--- src/rtl/sprite_position_scheduler_if.sv ---
// Requester-side write port of the sprite position scheduler.
// All requesters share one bundle. Each requester owns one bit of req_valid
// and one slot of each data array. The scheduler answers with a one-hot
// req_ready grant.
interface sprite_position_scheduler_if #(
  parameter int NUM_REQ = 2,
  parameter int IDW     = 2
);
  logic [NUM_REQ-1:0]          req_valid;
  logic [NUM_REQ-1:0][IDW-1:0] req_id;
  logic [NUM_REQ-1:0][10:0]    req_row;
  logic [NUM_REQ-1:0][11:0]    req_col;
  logic [NUM_REQ-1:0]          req_ready;

  modport master (output req_valid, req_id, req_row, req_col, input req_ready);
  modport slave  (input req_valid, req_id, req_row, req_col, output req_ready);
endinterface

--- src/rtl/sprite_position_scheduler.sv ---
// Double-buffered sprite position table.
// Requesters write a shadow table through a round-robin arbitrated port.
// On vblank_start, a sequenced commit copies every dirty shadow entry into
// the active table, one sprite per cycle.
// Optional feature macro: SPRITE_CLAMP_EN. When it is defined, coordinates
// are clamped to the visible area (row <= 1199, col <= 1599) as they are
// written to the shadow table.
module sprite_position_scheduler #(
  parameter int SPRITES = 4,
  parameter int NUM_REQ = 2,
  parameter int IDW     = (SPRITES > 1) ? $clog2(SPRITES) : 1
) (
  input  logic                      clock_162,
  input  logic                      rst,
  input  logic                      vblank_start,
  sprite_position_scheduler_if.slave req_if,
  output logic [SPRITES-1:0][10:0]  sprite_row,
  output logic [SPRITES-1:0][11:0]  sprite_col,
  output logic                      commit_done,
  output logic [15:0]               frame_count,
  output logic                      overrun,
  output logic                      bad_id
);

  localparam int IXW = (SPRITES > 1) ? $clog2(SPRITES) : 1;
  localparam int PW  = (NUM_REQ > 1) ? $clog2(NUM_REQ) : 1;
  localparam logic [IXW-1:0] LAST_IDX = IXW'(SPRITES - 1);

  typedef enum logic [0:0] {
    ST_IDLE   = 1'b0,
    ST_COMMIT = 1'b1
  } state_t;

  state_t                   state_q, state_d;
  logic [IXW-1:0]           idx_q, idx_d;
  logic [PW-1:0]            rr_ptr_q, rr_ptr_d;
  logic                     done_q, done_d;
  logic [15:0]              frame_q, frame_d;
  logic                     overrun_q, overrun_d;
  logic                     bad_id_q;
  logic [SPRITES-1:0][10:0] shadow_row_q, active_row_q;
  logic [SPRITES-1:0][11:0] shadow_col_q, active_col_q;
  logic [SPRITES-1:0]       dirty_q;

  logic                     grant_any_s;
  logic [PW-1:0]            grant_idx_s;
  logic [PW-1:0]            cand_s;
  logic [NUM_REQ-1:0]       grant_s;
  logic [IDW-1:0]           sel_id_s;
  logic [10:0]              sel_row_s;
  logic [11:0]              sel_col_s;
  logic                     sel_ok_s;

`ifdef SPRITE_CLAMP_EN
  function automatic logic [10:0] clamp_row(input logic [10:0] r);
    clamp_row = (r > 11'd1199) ? 11'd1199 : r;
  endfunction

  function automatic logic [11:0] clamp_col(input logic [11:0] c);
    clamp_col = (c > 12'd1599) ? 12'd1599 : c;
  endfunction
`else
  function automatic logic [10:0] clamp_row(input logic [10:0] r);
    clamp_row = r;
  endfunction

  function automatic logic [11:0] clamp_col(input logic [11:0] c);
    clamp_col = c;
  endfunction
`endif

  // Round-robin search. Find the first valid requester at or after rr_ptr.
  // Only IDLE cycles without a vblank_start are eligible for a grant.
  always_comb begin
    grant_any_s = 1'b0;
    grant_idx_s = '0;
    cand_s      = '0;
    if (!rst && (state_q == ST_IDLE) && !vblank_start) begin
      for (int i = 0; i < NUM_REQ; i++) begin
        cand_s = PW'((int'(rr_ptr_q) + i) % NUM_REQ);
        if (!grant_any_s && req_if.req_valid[cand_s]) begin
          grant_any_s = 1'b1;
          grant_idx_s = cand_s;
        end
      end
    end else begin
      grant_any_s = 1'b0;
    end
  end

  // Expand the grant into the one-hot ready vector.
  always_comb begin
    grant_s = '0;
    if (grant_any_s) begin
      grant_s[grant_idx_s] = 1'b1;
    end else begin
      grant_s = '0;
    end
  end

  assign req_if.req_ready = grant_s;

  // Mux the granted requester's payload and check that its id is in range.
  always_comb begin
    sel_id_s  = req_if.req_id[grant_idx_s];
    sel_row_s = clamp_row(req_if.req_row[grant_idx_s]);
    sel_col_s = clamp_col(req_if.req_col[grant_idx_s]);
    sel_ok_s  = (int'(sel_id_s) < SPRITES);
  end

  // Advance the pointer past the winner. Hold it when nothing is granted.
  always_comb begin
    rr_ptr_d = rr_ptr_q;
    if (grant_any_s) begin
      rr_ptr_d = PW'((int'(grant_idx_s) + 1) % NUM_REQ);
    end else begin
      rr_ptr_d = rr_ptr_q;
    end
  end

  // Commit sequencer next state: walk idx across every sprite, then return to IDLE.
  always_comb begin
    state_d   = state_q;
    idx_d     = idx_q;
    done_d    = 1'b0;
    frame_d   = frame_q;
    overrun_d = overrun_q;
    case (state_q)
      ST_IDLE: begin
        if (vblank_start) begin
          state_d = ST_COMMIT;
          idx_d   = '0;
        end else begin
          state_d = ST_IDLE;
        end
      end
      ST_COMMIT: begin
        if (vblank_start) begin
          overrun_d = 1'b1;
        end else begin
          overrun_d = overrun_q;
        end
        if (idx_q == LAST_IDX) begin
          state_d = ST_IDLE;
          idx_d   = '0;
          done_d  = 1'b1;
          frame_d = frame_q + 16'd1;
        end else begin
          idx_d = idx_q + IXW'(1);
        end
      end
      default: begin
        state_d = ST_IDLE;
        idx_d   = '0;
      end
    endcase
  end

  // Control registers: FSM state, commit index, arbiter pointer and status flags.
  always_ff @(posedge clock_162) begin
    if (rst) begin
      state_q   <= ST_IDLE;
      idx_q     <= '0;
      rr_ptr_q  <= '0;
      done_q    <= 1'b0;
      frame_q   <= 16'd0;
      overrun_q <= 1'b0;
    end else begin
      state_q   <= state_d;
      idx_q     <= idx_d;
      rr_ptr_q  <= rr_ptr_d;
      done_q    <= done_d;
      frame_q   <= frame_d;
      overrun_q <= overrun_d;
    end
  end

  // Tables. Shadow writes happen only in IDLE. Shadow-to-active copies
  // happen only in COMMIT. The two therefore never collide on dirty_q.
  always_ff @(posedge clock_162) begin
    if (rst) begin
      shadow_row_q <= '0;
      shadow_col_q <= '0;
      active_row_q <= '0;
      active_col_q <= '0;
      dirty_q      <= '0;
      bad_id_q     <= 1'b0;
    end else begin
      if (grant_any_s) begin
        if (sel_ok_s) begin
          for (int k = 0; k < SPRITES; k++) begin
            if (int'(sel_id_s) == k) begin
              shadow_row_q[k] <= sel_row_s;
              shadow_col_q[k] <= sel_col_s;
              dirty_q[k]      <= 1'b1;
            end
          end
        end else begin
          bad_id_q <= 1'b1;
        end
      end
      if (state_q == ST_COMMIT) begin
        for (int k = 0; k < SPRITES; k++) begin
          if ((int'(idx_q) == k) && dirty_q[k]) begin
            active_row_q[k] <= shadow_row_q[k];
            active_col_q[k] <= shadow_col_q[k];
            dirty_q[k]      <= 1'b0;
          end
        end
      end
    end
  end

  assign sprite_row  = active_row_q;
  assign sprite_col  = active_col_q;
  assign commit_done = done_q;
  assign frame_count = frame_q;
  assign overrun     = overrun_q;
  assign bad_id      = bad_id_q;

endmodule

--- src/flat_wrapper.sv ---
// flat-port wrapper written by rule: the top's interface ports become plain ports
module sprite_position_scheduler_flat 
#(
  parameter int SPRITES = 4,
  parameter int NUM_REQ = 2,
  parameter int IDW     = (SPRITES > 1) ? $clog2(SPRITES) : 1
)
  (clock_162, rst, vblank_start, sprite_row, sprite_col, commit_done, frame_count, overrun, bad_id, req_if_req_valid, req_if_req_id, req_if_req_row, req_if_req_col, req_if_req_ready);
  sprite_position_scheduler_if #(.NUM_REQ(NUM_REQ), .IDW(IDW)) req_if_i ();
  input  logic clock_162;
  input  logic rst;
  input  logic vblank_start;
  output logic [SPRITES-1:0][10:0] sprite_row;
  output logic [SPRITES-1:0][11:0] sprite_col;
  output logic commit_done;
  output logic [15:0] frame_count;
  output logic overrun;
  output logic bad_id;
  input wire logic [$bits(req_if_i.req_valid)-1:0] req_if_req_valid;
  input wire logic [$bits(req_if_i.req_id)-1:0] req_if_req_id;
  input wire logic [$bits(req_if_i.req_row)-1:0] req_if_req_row;
  input wire logic [$bits(req_if_i.req_col)-1:0] req_if_req_col;
  output wire logic [$bits(req_if_i.req_ready)-1:0] req_if_req_ready;
  assign req_if_i.req_valid = req_if_req_valid;
  assign req_if_i.req_id = req_if_req_id;
  assign req_if_i.req_row = req_if_req_row;
  assign req_if_i.req_col = req_if_req_col;
  assign req_if_req_ready = req_if_i.req_ready;
  sprite_position_scheduler #(.SPRITES(SPRITES), .NUM_REQ(NUM_REQ), .IDW(IDW)) u_core (.clock_162(clock_162), .rst(rst), .vblank_start(vblank_start), .req_if(req_if_i), .sprite_row(sprite_row), .sprite_col(sprite_col), .commit_done(commit_done), .frame_count(frame_count), .overrun(overrun), .bad_id(bad_id));
endmodule
--- config.mk ---
export PLATFORM = asap7
export DESIGN_NAME = sprite_position_scheduler_flat
export DESIGN_NICKNAME = d
export VERILOG_FILES = /design/src/rtl/sprite_position_scheduler_if.sv /design/src/rtl/sprite_position_scheduler.sv /design/src/flat_wrapper.sv
export SDC_FILE = /design/constraint.sdc
export NUM_CORES = 1
export LEC_CHECK = 0
export CAP_MARGIN = 20
export CORE_MARGIN = 1.5
export CORE_UTILIZATION = 35
export CORNER = TC
export CTS_BUF_LIST = BUFx16f_ASAP7_75t_R
export CTS_CLUSTER_SIZE = 20
export DETAILED_ROUTE_END_ITERATION = 12
export DONT_BUFFER_PORTS = 1
export PLACE_DENSITY_LB_ADDON = 0.1
export RECOVER_POWER = 25
export SETUP_SLACK_MARGIN = 50.0
export SLEW_MARGIN = 20
export SYNTH_ARGS = -nofsm -noshare
export SYNTH_HDL_FRONTEND = slang
export SYNTH_SLANG_ARGS = --single-unit
--- constraint.sdc ---
# times in ps, capacitances in fF
create_clock -name clock_162 -period 365 [get_ports clock_162]
set_clock_uncertainty 20 [all_clocks]
set_input_delay 91.25 -clock clock_162 [delete_from_list [all_inputs] [get_ports clock_162]]
set_output_delay 91.25 -clock clock_162 [all_outputs]
set_load 5 [all_outputs]
==> results.py, run 1 <==
metrics = {
    "run_status": {
        "status": "completed",
    },
    "clock_tree": {
        "clk_pin_slew_worst_setup_hold_paths_ps": 16,
        "clk-insertion-delay-late_ps": 66,
        "cts_max_level": 1,
        "cts.sinks": 210,
        "hold_buffers": 0,
        "cts_tree": "built",
        "cts.root.buffer_cell": "BUFx16f_ASAP7_75t_R",
        "clock_path_buffers": 3,
        "cts_buffers": 14,
    },
    "layout": {
        "fillerInstances": 1718,
        "seqCellArea_um2": 61.24,
        "area_of_the_multi_input_gates_um2": 53.83,
        "final_core_utilization_pct": 38.99,
        "layout-area-overhead-vs-synth_pct": 9.079,
        "diodes": 0,
        "finalNetCount": 1018,
        "layout-drive-gt1-share_pct": 22.13,
    },
    "yosys": {
        "post-synth-top-count-cell": "DFFHQNx1_ASAP7_75t_R",
        "cell_area_synth_um2": 126.2,
        "synthCells": 957,
        "netlist_top_cells_count": "DFFHQNx1_ASAP7_75t_R (210), NAND2x1_ASAP7_75t_R (146), INVx1_ASAP7_75t_R (145)",
        "post_synth_num_cell_types": 28,
        "yosysTopAreaCell": "DFFHQNx1_ASAP7_75t_R",
        "async_reset_ff_share_pct": 0,
        "mappedNetlistNets": 1012,
        "post_synth.cell_area_avg_um2": 0.1319,
        "synth-warning-count": 1,
        "synth_seq_cells": 210,
        "synth_top_area_cells": "DFFHQNx1_ASAP7_75t_R (49%), NAND2x1_ASAP7_75t_R (10%), OAI21x1_ASAP7_75t_R (9.1%)",
        "synth_top_cell_area_share_pct": 48.52,
        "register_area_share_after_synthesis_pct": 48.52,
        "dominantRegCellSynth": "DFFHQNx1_ASAP7_75t_R",
    },
    "setup_path": {
        "cp-start-kind": "input pin",
        "critPathMaxStageDelay_ps": 103,
        "worstPathCellList": "INVx1, BUFx2, OA211x2",
        "worst_path_dominant_cell_family": "buffers and inverters",
        "worst-setup-path-type": "in -> reg",
        "cp_max_fo": 120,
        "crit_arrival_ps": 394,
        "critical_path_required_ps": 401,
        "slowest_stage": "OA211x2_ASAP7_75t_R",
        "cp.buffers_inverters": 2,
        "end_kind": "flip-flop",
    },
    "power_and_ir_drop": {
        "p_seq_share_pct": 54.2,
        "power.density_cell_area_nw_per_um2": 9383,
        "power_leakage_uw": 0.1397,
        "switching_power_uw": 286.1,
        "swShare_pct": 22.15,
        "clockPowerShare_pct": 40.9,
        "max-vdd-ir-drop_mv": 3.294,
        "cellInternalPower_uw": 1006,
        "power.combinational.fraction_pct": 4.9,
    },
    "floorplanning": {
        "fp.dieW_um": 21.99,
        "floorplan.core_area_um2": 353.1,
        "floorplan.initialDensity_pct": 35.74,
        "pin_count": 168,
        "fp.dieH_um": 21.99,
        "fp.dieArea_um2": 483.6,
        "num_rows": 69,
    },
    "sta": {
        "post-route-period-util_pct": 97.93,
        "clock.fmax_ghz": 2.798,
        "max_slew_margin_pct": 2.590,
        "setup-violations-final": 0,
        "tightestPinTransition_ps": 311.7,
        "final-max-slew-violation-count": 0,
        "layout_min_cycle_time_ps": 357.5,
        "setup-tns-final_ps": 0,
        "finalHoldViolCount": 0,
        "final_critical_path_setup_slack_ps": 7.549,
        "setup_repair_after_global_routing_missed_its_margin": "yes",
    },
    "placement": {
        "hpwl_um": 2072,
        "io_buffers": 0,
        "dpl_worst_slack_ps": -17.09,
        "gpl.final_weighted_congestion": 0.5447,
    },
    "run": {
        "drv.max_cap_violation_count": 0,
    },
    "drt": {
        "drt.antenna.violating_nets": 0,
        "wl_m2_um": 1245,
        "drt_iter0_markers": 215,
        "routed_wl_um": 3017,
        "post_drt_wl_per_cell_um": 2.730,
        "via_count": 7918,
        "route.top_layer_used": "M5",
        "post_drt_via_cell_ratio": 7.166,
        "m3_length_um": 1358,
        "drt_pass_1_iters": 4,
        "drt_drc_violations_left": 0,
        "m4RoutedLength_um": 258,
    },
    "min_path": {
        "min_path_type": "in -> reg",
    },
    "grt": {
        "grt_max_degree": 121,
        "grt_overflow_total": 0,
        "grt_pass1_vias": 7237,
        "grt_pass1_wl_um": 4389,
        "track_usage_pct": 7.247,
    },
}
sequential cells by signal, indices dropped and copies added, names as in the netlist:
signal / flops
u_core.shadow_col_q: 48
u_core.sprite_col: 48
u_core.shadow_row_q: 44
u_core.sprite_row: 44
u_core.frame_count: 16
u_core.dirty_q: 4
u_core.idx_q: 2
u_core.commit_done: 1
u_core.overrun: 1
u_core.rr_ptr_q: 1
u_core.state_q: 1
layer usage:
metal	vias to the layer above	global-route usage, %
M1	3135	-
M2	4295	16.66
M3	372	13.81
M4	116	2.873
M5	0	2.150
M6	0	0
M7	-	0
path summary, 6_finish.rpt:
kind	from	to	slack, ps	depth (start not counted)
worst min register to register	u_core.frame_count[14]$_SDFFE_PP0P_	u_core.frame_count[14]$_SDFFE_PP0P_	37	1
worst max-delay path	rst	u_core.sprite_row[34]$_SDFFE_PP0P_	8	3
worst max register to register	u_core.rr_ptr_q$_SDFFE_PP0P_	u_core.shadow_col_q[0]$_SDFFE_PP0P_	17	10
worst min-delay path	vblank_start	u_core.state_q$_SDFF_PP0_	21	1
through the flow:
stage                     area, um^2  std cells  hold WS, ps  total power, uW
after floorplan                126.9        957        34.73            776.0
after global placement         129.7       1069        37.18            781.1
after detailed placement       129.7       1069        36.78            781.1
after CTS                      137.8       1105        17.82             1306
after global routing           137.7       1105        17.26             1323
final                          137.7       1105        20.68             1292
power by group through the flow:
stage               logic, uW  clock network (uW)  registers (uW)
CTS                      65.0                 540             700
finish                   63.5                 529             700
global route             67.4                 557             699
global placement         59.7                   0             721
floorplan                54.7                   0             721
detailed placement       59.8                   0             721
cell families (layout without fill, tap and decap cells):
family / after synthesis / in the layout / share of synthesized area, %
DFF: 210 / 210 / 48.52
and+or+nand+nor: 294 / 294 / 20.57
other: 1 / 1 / 0.03465
buffers and inverters: 215 / 225 / 9.310
AOI/OAI and AO/OA: 230 / 230 / 20.67
xor gates and xnor gates: 7 / 7 / 0.9010
cells in the final DEF, fill, tap and decap left out, types with 3 or more instances in the layout:
master | netlist | routed
AND2x2_ASAP7_75t_R | 11 | 9
AND2x4_ASAP7_75t_R | 1 | 3
AND3x1_ASAP7_75t_R | 16 | 14
AO21x1_ASAP7_75t_R | 26 | 19
AO21x2_ASAP7_75t_R | 0 | 7
BUFx16f_ASAP7_75t_R | 0 | 15
BUFx2_ASAP7_75t_R | 59 | 3
BUFx3_ASAP7_75t_R | 5 | 24
BUFx6f_ASAP7_75t_R | 3 | 27
DFFHQNx1_ASAP7_75t_R | 210 | 210
INVx1_ASAP7_75t_R | 145 | 146
INVx2_ASAP7_75t_R | 2 | 6
NAND2x1_ASAP7_75t_R | 146 | 144
NOR2x1_ASAP7_75t_R | 6 | 5
OA211x2_ASAP7_75t_R | 96 | 96
OA21x2_ASAP7_75t_R | 5 | 5
OAI21x1_ASAP7_75t_R | 99 | 99
OR2x2_ASAP7_75t_R | 3 | 3
OR3x1_ASAP7_75t_R | 99 | 99
OR4x1_ASAP7_75t_R | 9 | 9
XNOR2x2_ASAP7_75t_R | 5 | 5
final cells by class:
class | count | share of cell area, %
flip-flops and latches | 210 | 44.48
multi-input cells | 531 | 39.10
repair buffers | 58 | 5.083
inverters | 147 | 4.691
clock buffers | 15 | 3.495
well taps | 138 | 2.923
clock inverters | 5 | 0.2012
tie cells | 1 | 0.03177
repair_timing:
action	CTS	global route
setup buffers	9	0
pin swaps	52	11
setup endpoints to repair	98	99
gates resized for setup	39	2
cloned	7	0
Power figures use the tool's default switching activity.
==> inputs of run 2 (changes only) <==
clock period = 295 ps   (was 365 ps; I/O delays follow)
==> results.py, run 2 (synthesized netlist as in run 1, its figures left out) <==
metrics = {
    "run_status": {
        "status": "complete, but fails checks",
        "violations": "negative setup slack",
    },
    "grt": {
        "grt_pass1_vias": 7611,
        "grt_max_degree": 119,
        "grt_pass1_wl_um": 4735,
        "track_usage_pct": 7.820,
        "grt_overflow_total": 0,
        "m4_demand_to_capacity_share_in_global_routing_pct": 3.506,
        "grt-busiest-layer": "M2",
        "gr-usage-m3_pct": 14.23,
        "use_m2_pct": 18.53,
    },
    "power_and_ir_drop": {
        "power_leakage_uw": 0.1725,
        "power.density_cell_area_nw_per_um2": 10650,
        "max-vdd-ir-drop_mv": 3.709,
    },
    "setup_path": {
        "worstPathCellList": "AND2x2, OR5x1, INVx2, BUFx6f, BUFx6f",
        "critical_path_required_ps": 201,
        "slowest_stage": "DFFHQNx1_ASAP7_75t_R",
        "worst-setup-path-type": "reg -> out",
        "cp_max_fo": 2,
        "crit_arrival_ps": 248,
        "cp-start-kind": "flip-flop",
        "critPathMaxStageDelay_ps": 55,
        "end_kind": "primary output",
        "critical_path.most_common_cell": "BUFx6f_ASAP7_75t_R",
    },
    "drt": {
        "post_drt_wl_per_cell_um": 2.741,
        "via_count": 8463,
        "drt_pass_1_iters": 4,
        "drt_iter0_markers": 165,
        "post_drt_via_cell_ratio": 7.118,
        "drt.antenna.violating_nets": 0,
        "routed_wl_um": 3259,
        "drt_drc_violations_left": 0,
    },
    "floorplanning": {
        "fp.dieW_um": 21.99,
        "floorplan.core_area_um2": 353.1,
        "floorplan.initialDensity_pct": 35.74,
        "fp.dieH_um": 21.99,
        "fp.dieArea_um2": 483.6,
        "num_rows": 69,
        "pin_count": 168,
    },
    "min_path": {
        "min_path_type": "in -> reg",
    },
    "clock_tree": {
        "clk_pin_slew_worst_setup_hold_paths_ps": 15,
        "cts_tree": "built",
        "cts.root.buffer_cell": "BUFx16f_ASAP7_75t_R",
        "clock_path_buffers": 3,
        "clk-insertion-delay-late_ps": 66,
        "cts_max_level": 1,
        "cts_buffers": 14,
        "cts.sinks": 210,
    },
    "sta": {
        "layout_min_cycle_time_ps": 341.9,
        "clock.fmax_ghz": 2.925,
        "max_slew_margin_pct": 45.06,
        "finalHoldViolCount": 0,
        "final-max-slew-violation-count": 0,
        "setup_repair_after_global_routing_missed_its_margin": "yes",
        "final_critical_path_setup_slack_ps": -46.89,
        "setup-violations-final": 152,
        "tightestPinTransition_ps": 175.8,
        "post-route-period-util_pct": 115.9,
    },
    "layout": {
        "final_common_cell": "DFFHQNx1_ASAP7_75t_R",
        "finalNetCount": 1102,
        "fillerInstances": 1752,
        "seqCellArea_um2": 61.24,
        "layout-area-overhead-vs-synth_pct": 19.65,
        "final_core_utilization_pct": 42.77,
        "post_route_non_filler_standard_cell_count": 1189,
        "layout.cells.most_common_list": "DFFHQNx1_ASAP7_75t_R (210), NAND2x1_ASAP7_75t_R (104), OAI21x1_ASAP7_75t_R (99)",
        "layout-drive-gt1-share_pct": 39.68,
        "diodes": 0,
        "area_of_the_multi_input_gates_um2": 55.99,
    },
    "placement": {
        "hpwl_um": 2099,
        "gpl.final_weighted_congestion": 0.5332,
        "post-place-cells": 1082,
        "io_buffers": 0,
    },
    "run": {
        "drv.max_cap_violation_count": 0,
    },
}
run 2: stage by stage:
step	hold slack (ps)	instance area, um^2	setup TNS, ps	total power [uW]	setup slack [ps]
3_3_place_gp	37.39	131.2	-4598	967.0	-52.27
3_5_place_dp	37.57	131.2	-4680	966.8	-53.41
2_1_floorplan	34.73	128.6	-3929	960.9	-53.96
5_1_grt	2.106	151.0	-5570	1644	-55.82
6_report	6.330	151.0	-4204	1608	-46.89
4_1_cts	-0.4788	147.1	-3716	1617	-51.92
run 2: worst max-delay path: cells and delay by family, from the launching register on:
kind / cells / cell delay [ps]
DFF: 1 / 55
and+or+nand+nor: 2 / 73
buffers and inverters: 3 / 51
run 2: power breakdown:
group	switching, uW	total (uW)	internal, uW
registers	6.74	867	860
clock network	300	655	355
logic	51.1	86.1	34.9
run 2: path summary, 6_finish.rpt:
check                           depth (start not counted)  slack [ps]                           startpoint                              endpoint
worst max-delay path                                    5         -47         u_core.rr_ptr_q$_SDFFE_PP0P_                   req_if_req_ready[1]
worst min-delay path                                    1           6                         vblank_start             u_core.state_q$_SDFF_PP0_
worst max register to register                          9         -41         u_core.rr_ptr_q$_SDFFE_PP0P_  u_core.shadow_row_q[15]$_SDFFE_PP0P_
worst min register to register                          2          43  u_core.shadow_col_q[9]$_SDFFE_PP0P_   u_core.shadow_col_q[9]$_SDFFE_PP0P_
run 2: repair_timing:
item                       in CTS  in global routing
gates resized for setup       201                 64
pin swaps                      46                 34
cloned                         22                  2
hold endpoints to repair        2                  0
setup endpoints to repair     310                248
hold buffers                    2                  0
setup buffers                  50                 11
run 2: per-layer routing:
metal  share of wire (%)  routed length, um
M2                    42               1382
M3                    43               1412
M4                   9.5                310
M5                   4.7                154
M6                     0                  0
M7                     0                  0
run 2: final cells by class:
cell class | instances | area share [%]
Inverter | 147 | 5.213
Clock buffer | 15 | 3.186
Sequential cell | 210 | 40.55
Multi-Input combinational cell | 531 | 37.07
Timing Repair Buffer | 142 | 11.11
Clock inverter | 5 | 0.1738
Tie cell | 1 | 0.02896
Tap cell | 138 | 2.665
==> inputs of run 3 (changes only) <==
BUFFER_PORTS_ARGS = -buffer_cell BUFx2_ASAP7_75t_R   (was not set)
DONT_BUFFER_PORTS = not set   (was 1)
==> results.py, run 3 (synthesized netlist as in run 1, its figures left out) <==
metrics = {
    "setup_path": {
        "critical_path_required_ps": 333,
        "worst-setup-path-type": "in -> reg",
        "crit_arrival_ps": 436,
        "end_kind": "flip-flop",
        "cp_max_fo": 117,
        "cp-start-kind": "input pin",
    },
    "layout": {
        "finalNetCount": 1343,
        "layout-area-overhead-vs-synth_pct": 36.28,
        "post_route_non_filler_standard_cell_count": 1428,
        "fillerInstances": 1885,
        "layout.cells.most_common_list": "BUFx3_ASAP7_75t_R (210), DFFHQNx1_ASAP7_75t_R (210), INVx1_ASAP7_75t_R (136)",
        "diodes": 0,
        "seqCellArea_um2": 61.24,
        "layout-drive-gt1-share_pct": 45.43,
        "area_of_the_multi_input_gates_um2": 55.91,
    },
    "grt": {
        "grt-busiest-layer": "M2",
        "gr-usage-m3_pct": 15.07,
        "use_m2_pct": 18.73,
        "grt_pass1_wl_um": 4811,
        "track_usage_pct": 7.837,
        "grt_pass1_vias": 8565,
        "m4_demand_to_capacity_share_in_global_routing_pct": 2.545,
        "grt_max_degree": 118,
        "grt_overflow_total": 0,
    },
    "power_and_ir_drop": {
        "max-vdd-ir-drop_mv": 4.334,
        "power_uw": 1641,
        "power.density_cell_area_nw_per_um2": 9540,
        "power_leakage_uw": 0.2133,
    },
    "floorplanning": {
        "pin_count": 168,
        "fp.dieW_um": 21.99,
        "floorplan.core_area_um2": 353.1,
        "floorplan.initialDensity_pct": 35.74,
        "fp.dieH_um": 21.99,
        "fp.dieArea_um2": 483.6,
        "num_rows": 69,
    },
    "clock_tree": {
        "cts.sinks": 210,
        "clock_path_buffers": 3,
        "cts.root.buffer_cell": "BUFx16f_ASAP7_75t_R",
        "clk_pin_slew_worst_setup_hold_paths_ps": 15,
        "cts_tree": "built",
        "cts_max_level": 1,
        "clk-insertion-delay-late_ps": 67,
        "hold_buffers": 0,
        "cts_buffers": 14,
    },
    "sta": {
        "layout_min_cycle_time_ps": 398.2,
        "clock.fmax_ghz": 2.511,
        "final-max-slew-violation-count": 0,
        "max_slew_margin_pct": 7.675,
        "setup_repair_after_global_routing_missed_its_margin": "yes",
        "setup-violations-final": 211,
        "setup-tns-final_ps": -10675,
        "tightestPinTransition_ps": 295.4,
        "fin_hold_ws_ps": 41.22,
        "finalHoldViolCount": 0,
        "post-route-period-util_pct": 135.0,
        "final_critical_path_setup_slack_ps": -103.2,
    },
    "placement": {
        "hpwl_um": 2131,
        "post-place-cells": 1261,
        "io_buffers": 166,
        "gpl.final_weighted_congestion": 0.5274,
    },
    "drt": {
        "m4RoutedLength_um": 238,
        "drt_pass_1_iters": 4,
        "drt.antenna.violating_nets": 0,
        "m3_length_um": 1511,
        "drt_drc_violations_left": 0,
        "via_count": 9293,
        "post_drt_wl_per_cell_um": 2.312,
        "post_drt_via_cell_ratio": 6.508,
        "drt_iter0_markers": 197,
        "routed_wl_um": 3302,
        "wl_m2_um": 1434,
    },
    "run_status": {
        "status": "complete, but fails checks",
        "violations": "negative setup slack",
    },
    "min_path": {
        "min_path_type": "in -> reg",
    },
    "run": {
        "drv.max_cap_violation_count": 0,
    },
}
-- run 3: cell count changes in the layout (fill, tap and decap cells not counted), sizes merged --
cell | previous run | this run
CKINVDC | 0 | 1
INV | 152 | 149
BUF | 157 | 398
-- run 3: worst paths after layout --
kind                                                     startpoint                                    to  slack, ps  cells past startpoint
worst max-delay path                                            rst    u_core.sprite_col[13]$_SDFFE_PP0P_       -103                      6
worst min register to register  u_core.shadow_row_q[0]$_SDFFE_PP0P_   u_core.shadow_row_q[0]$_SDFFE_PP0P_         43                      2
worst max register to register         u_core.rr_ptr_q$_SDFFE_PP0P_  u_core.shadow_col_q[33]$_SDFFE_PP0P_        -42                      9
worst min-delay path                             req_if_req_col[12]   u_core.shadow_col_q[0]$_SDFFE_PP0P_         41                      4
-- run 3: critical path: stages --
cell and delay [ps]:
BUFx3_ASAP7_75t_R 15, BUFx3_ASAP7_75t_R 18, BUFx8_ASAP7_75t_R 42, INVx2_ASAP7_75t_R 38, BUFx2_ASAP7_75t_R 70, OA211x2_ASAP7_75t_R 74
-- run 3: final cells by class --
class                      count  area share (%)
sequential                   210           35.60
multi-input combinational    531           32.51
timing repair buffer         383           22.63
inverter                     147           3.865
clock buffer                  15           2.797
tap                          138           2.339
clock inverter                 3          0.2373
tie                            1         0.02543
-- run 3: stage by stage --
step / setup WS [ps] / utilization [%] / instance area (um^2)
detailed placement: -72.95 / 41.05 / 144.9
global placement: -73.12 / 41.05 / 144.9
CTS: -51.98 / 47.20 / 166.7
floorplan: -53.96 / - / 128.6
global route: -56.71 / 48.71 / 172.0
finish: -103.2 / 48.71 / 172.0
-- run 3: timing repair --
item                                    in CTS  in global routing
endpoints found under the setup margin     311                319
pin swaps                                   51                 12
setup buffers                               87                 37
gates cloned                                19                  6
resized for setup                          242                 59
-- run 3: where the power goes --
part,internal (uW),switching [uW],total [uW]
sequential,860,6.14,866
combinational,51.7,67.0,119
clock,355,301,656
total,1270,374,1640
-- run 3: layer usage --
layer / up-vias / share of wire [%]
M7: - / 0
M6: 0 / 0
M5: 0 / 3.6
M4: 119 / 7.2
M3: 360 / 46
M2: 5031 / 43
M1: 3783 / -
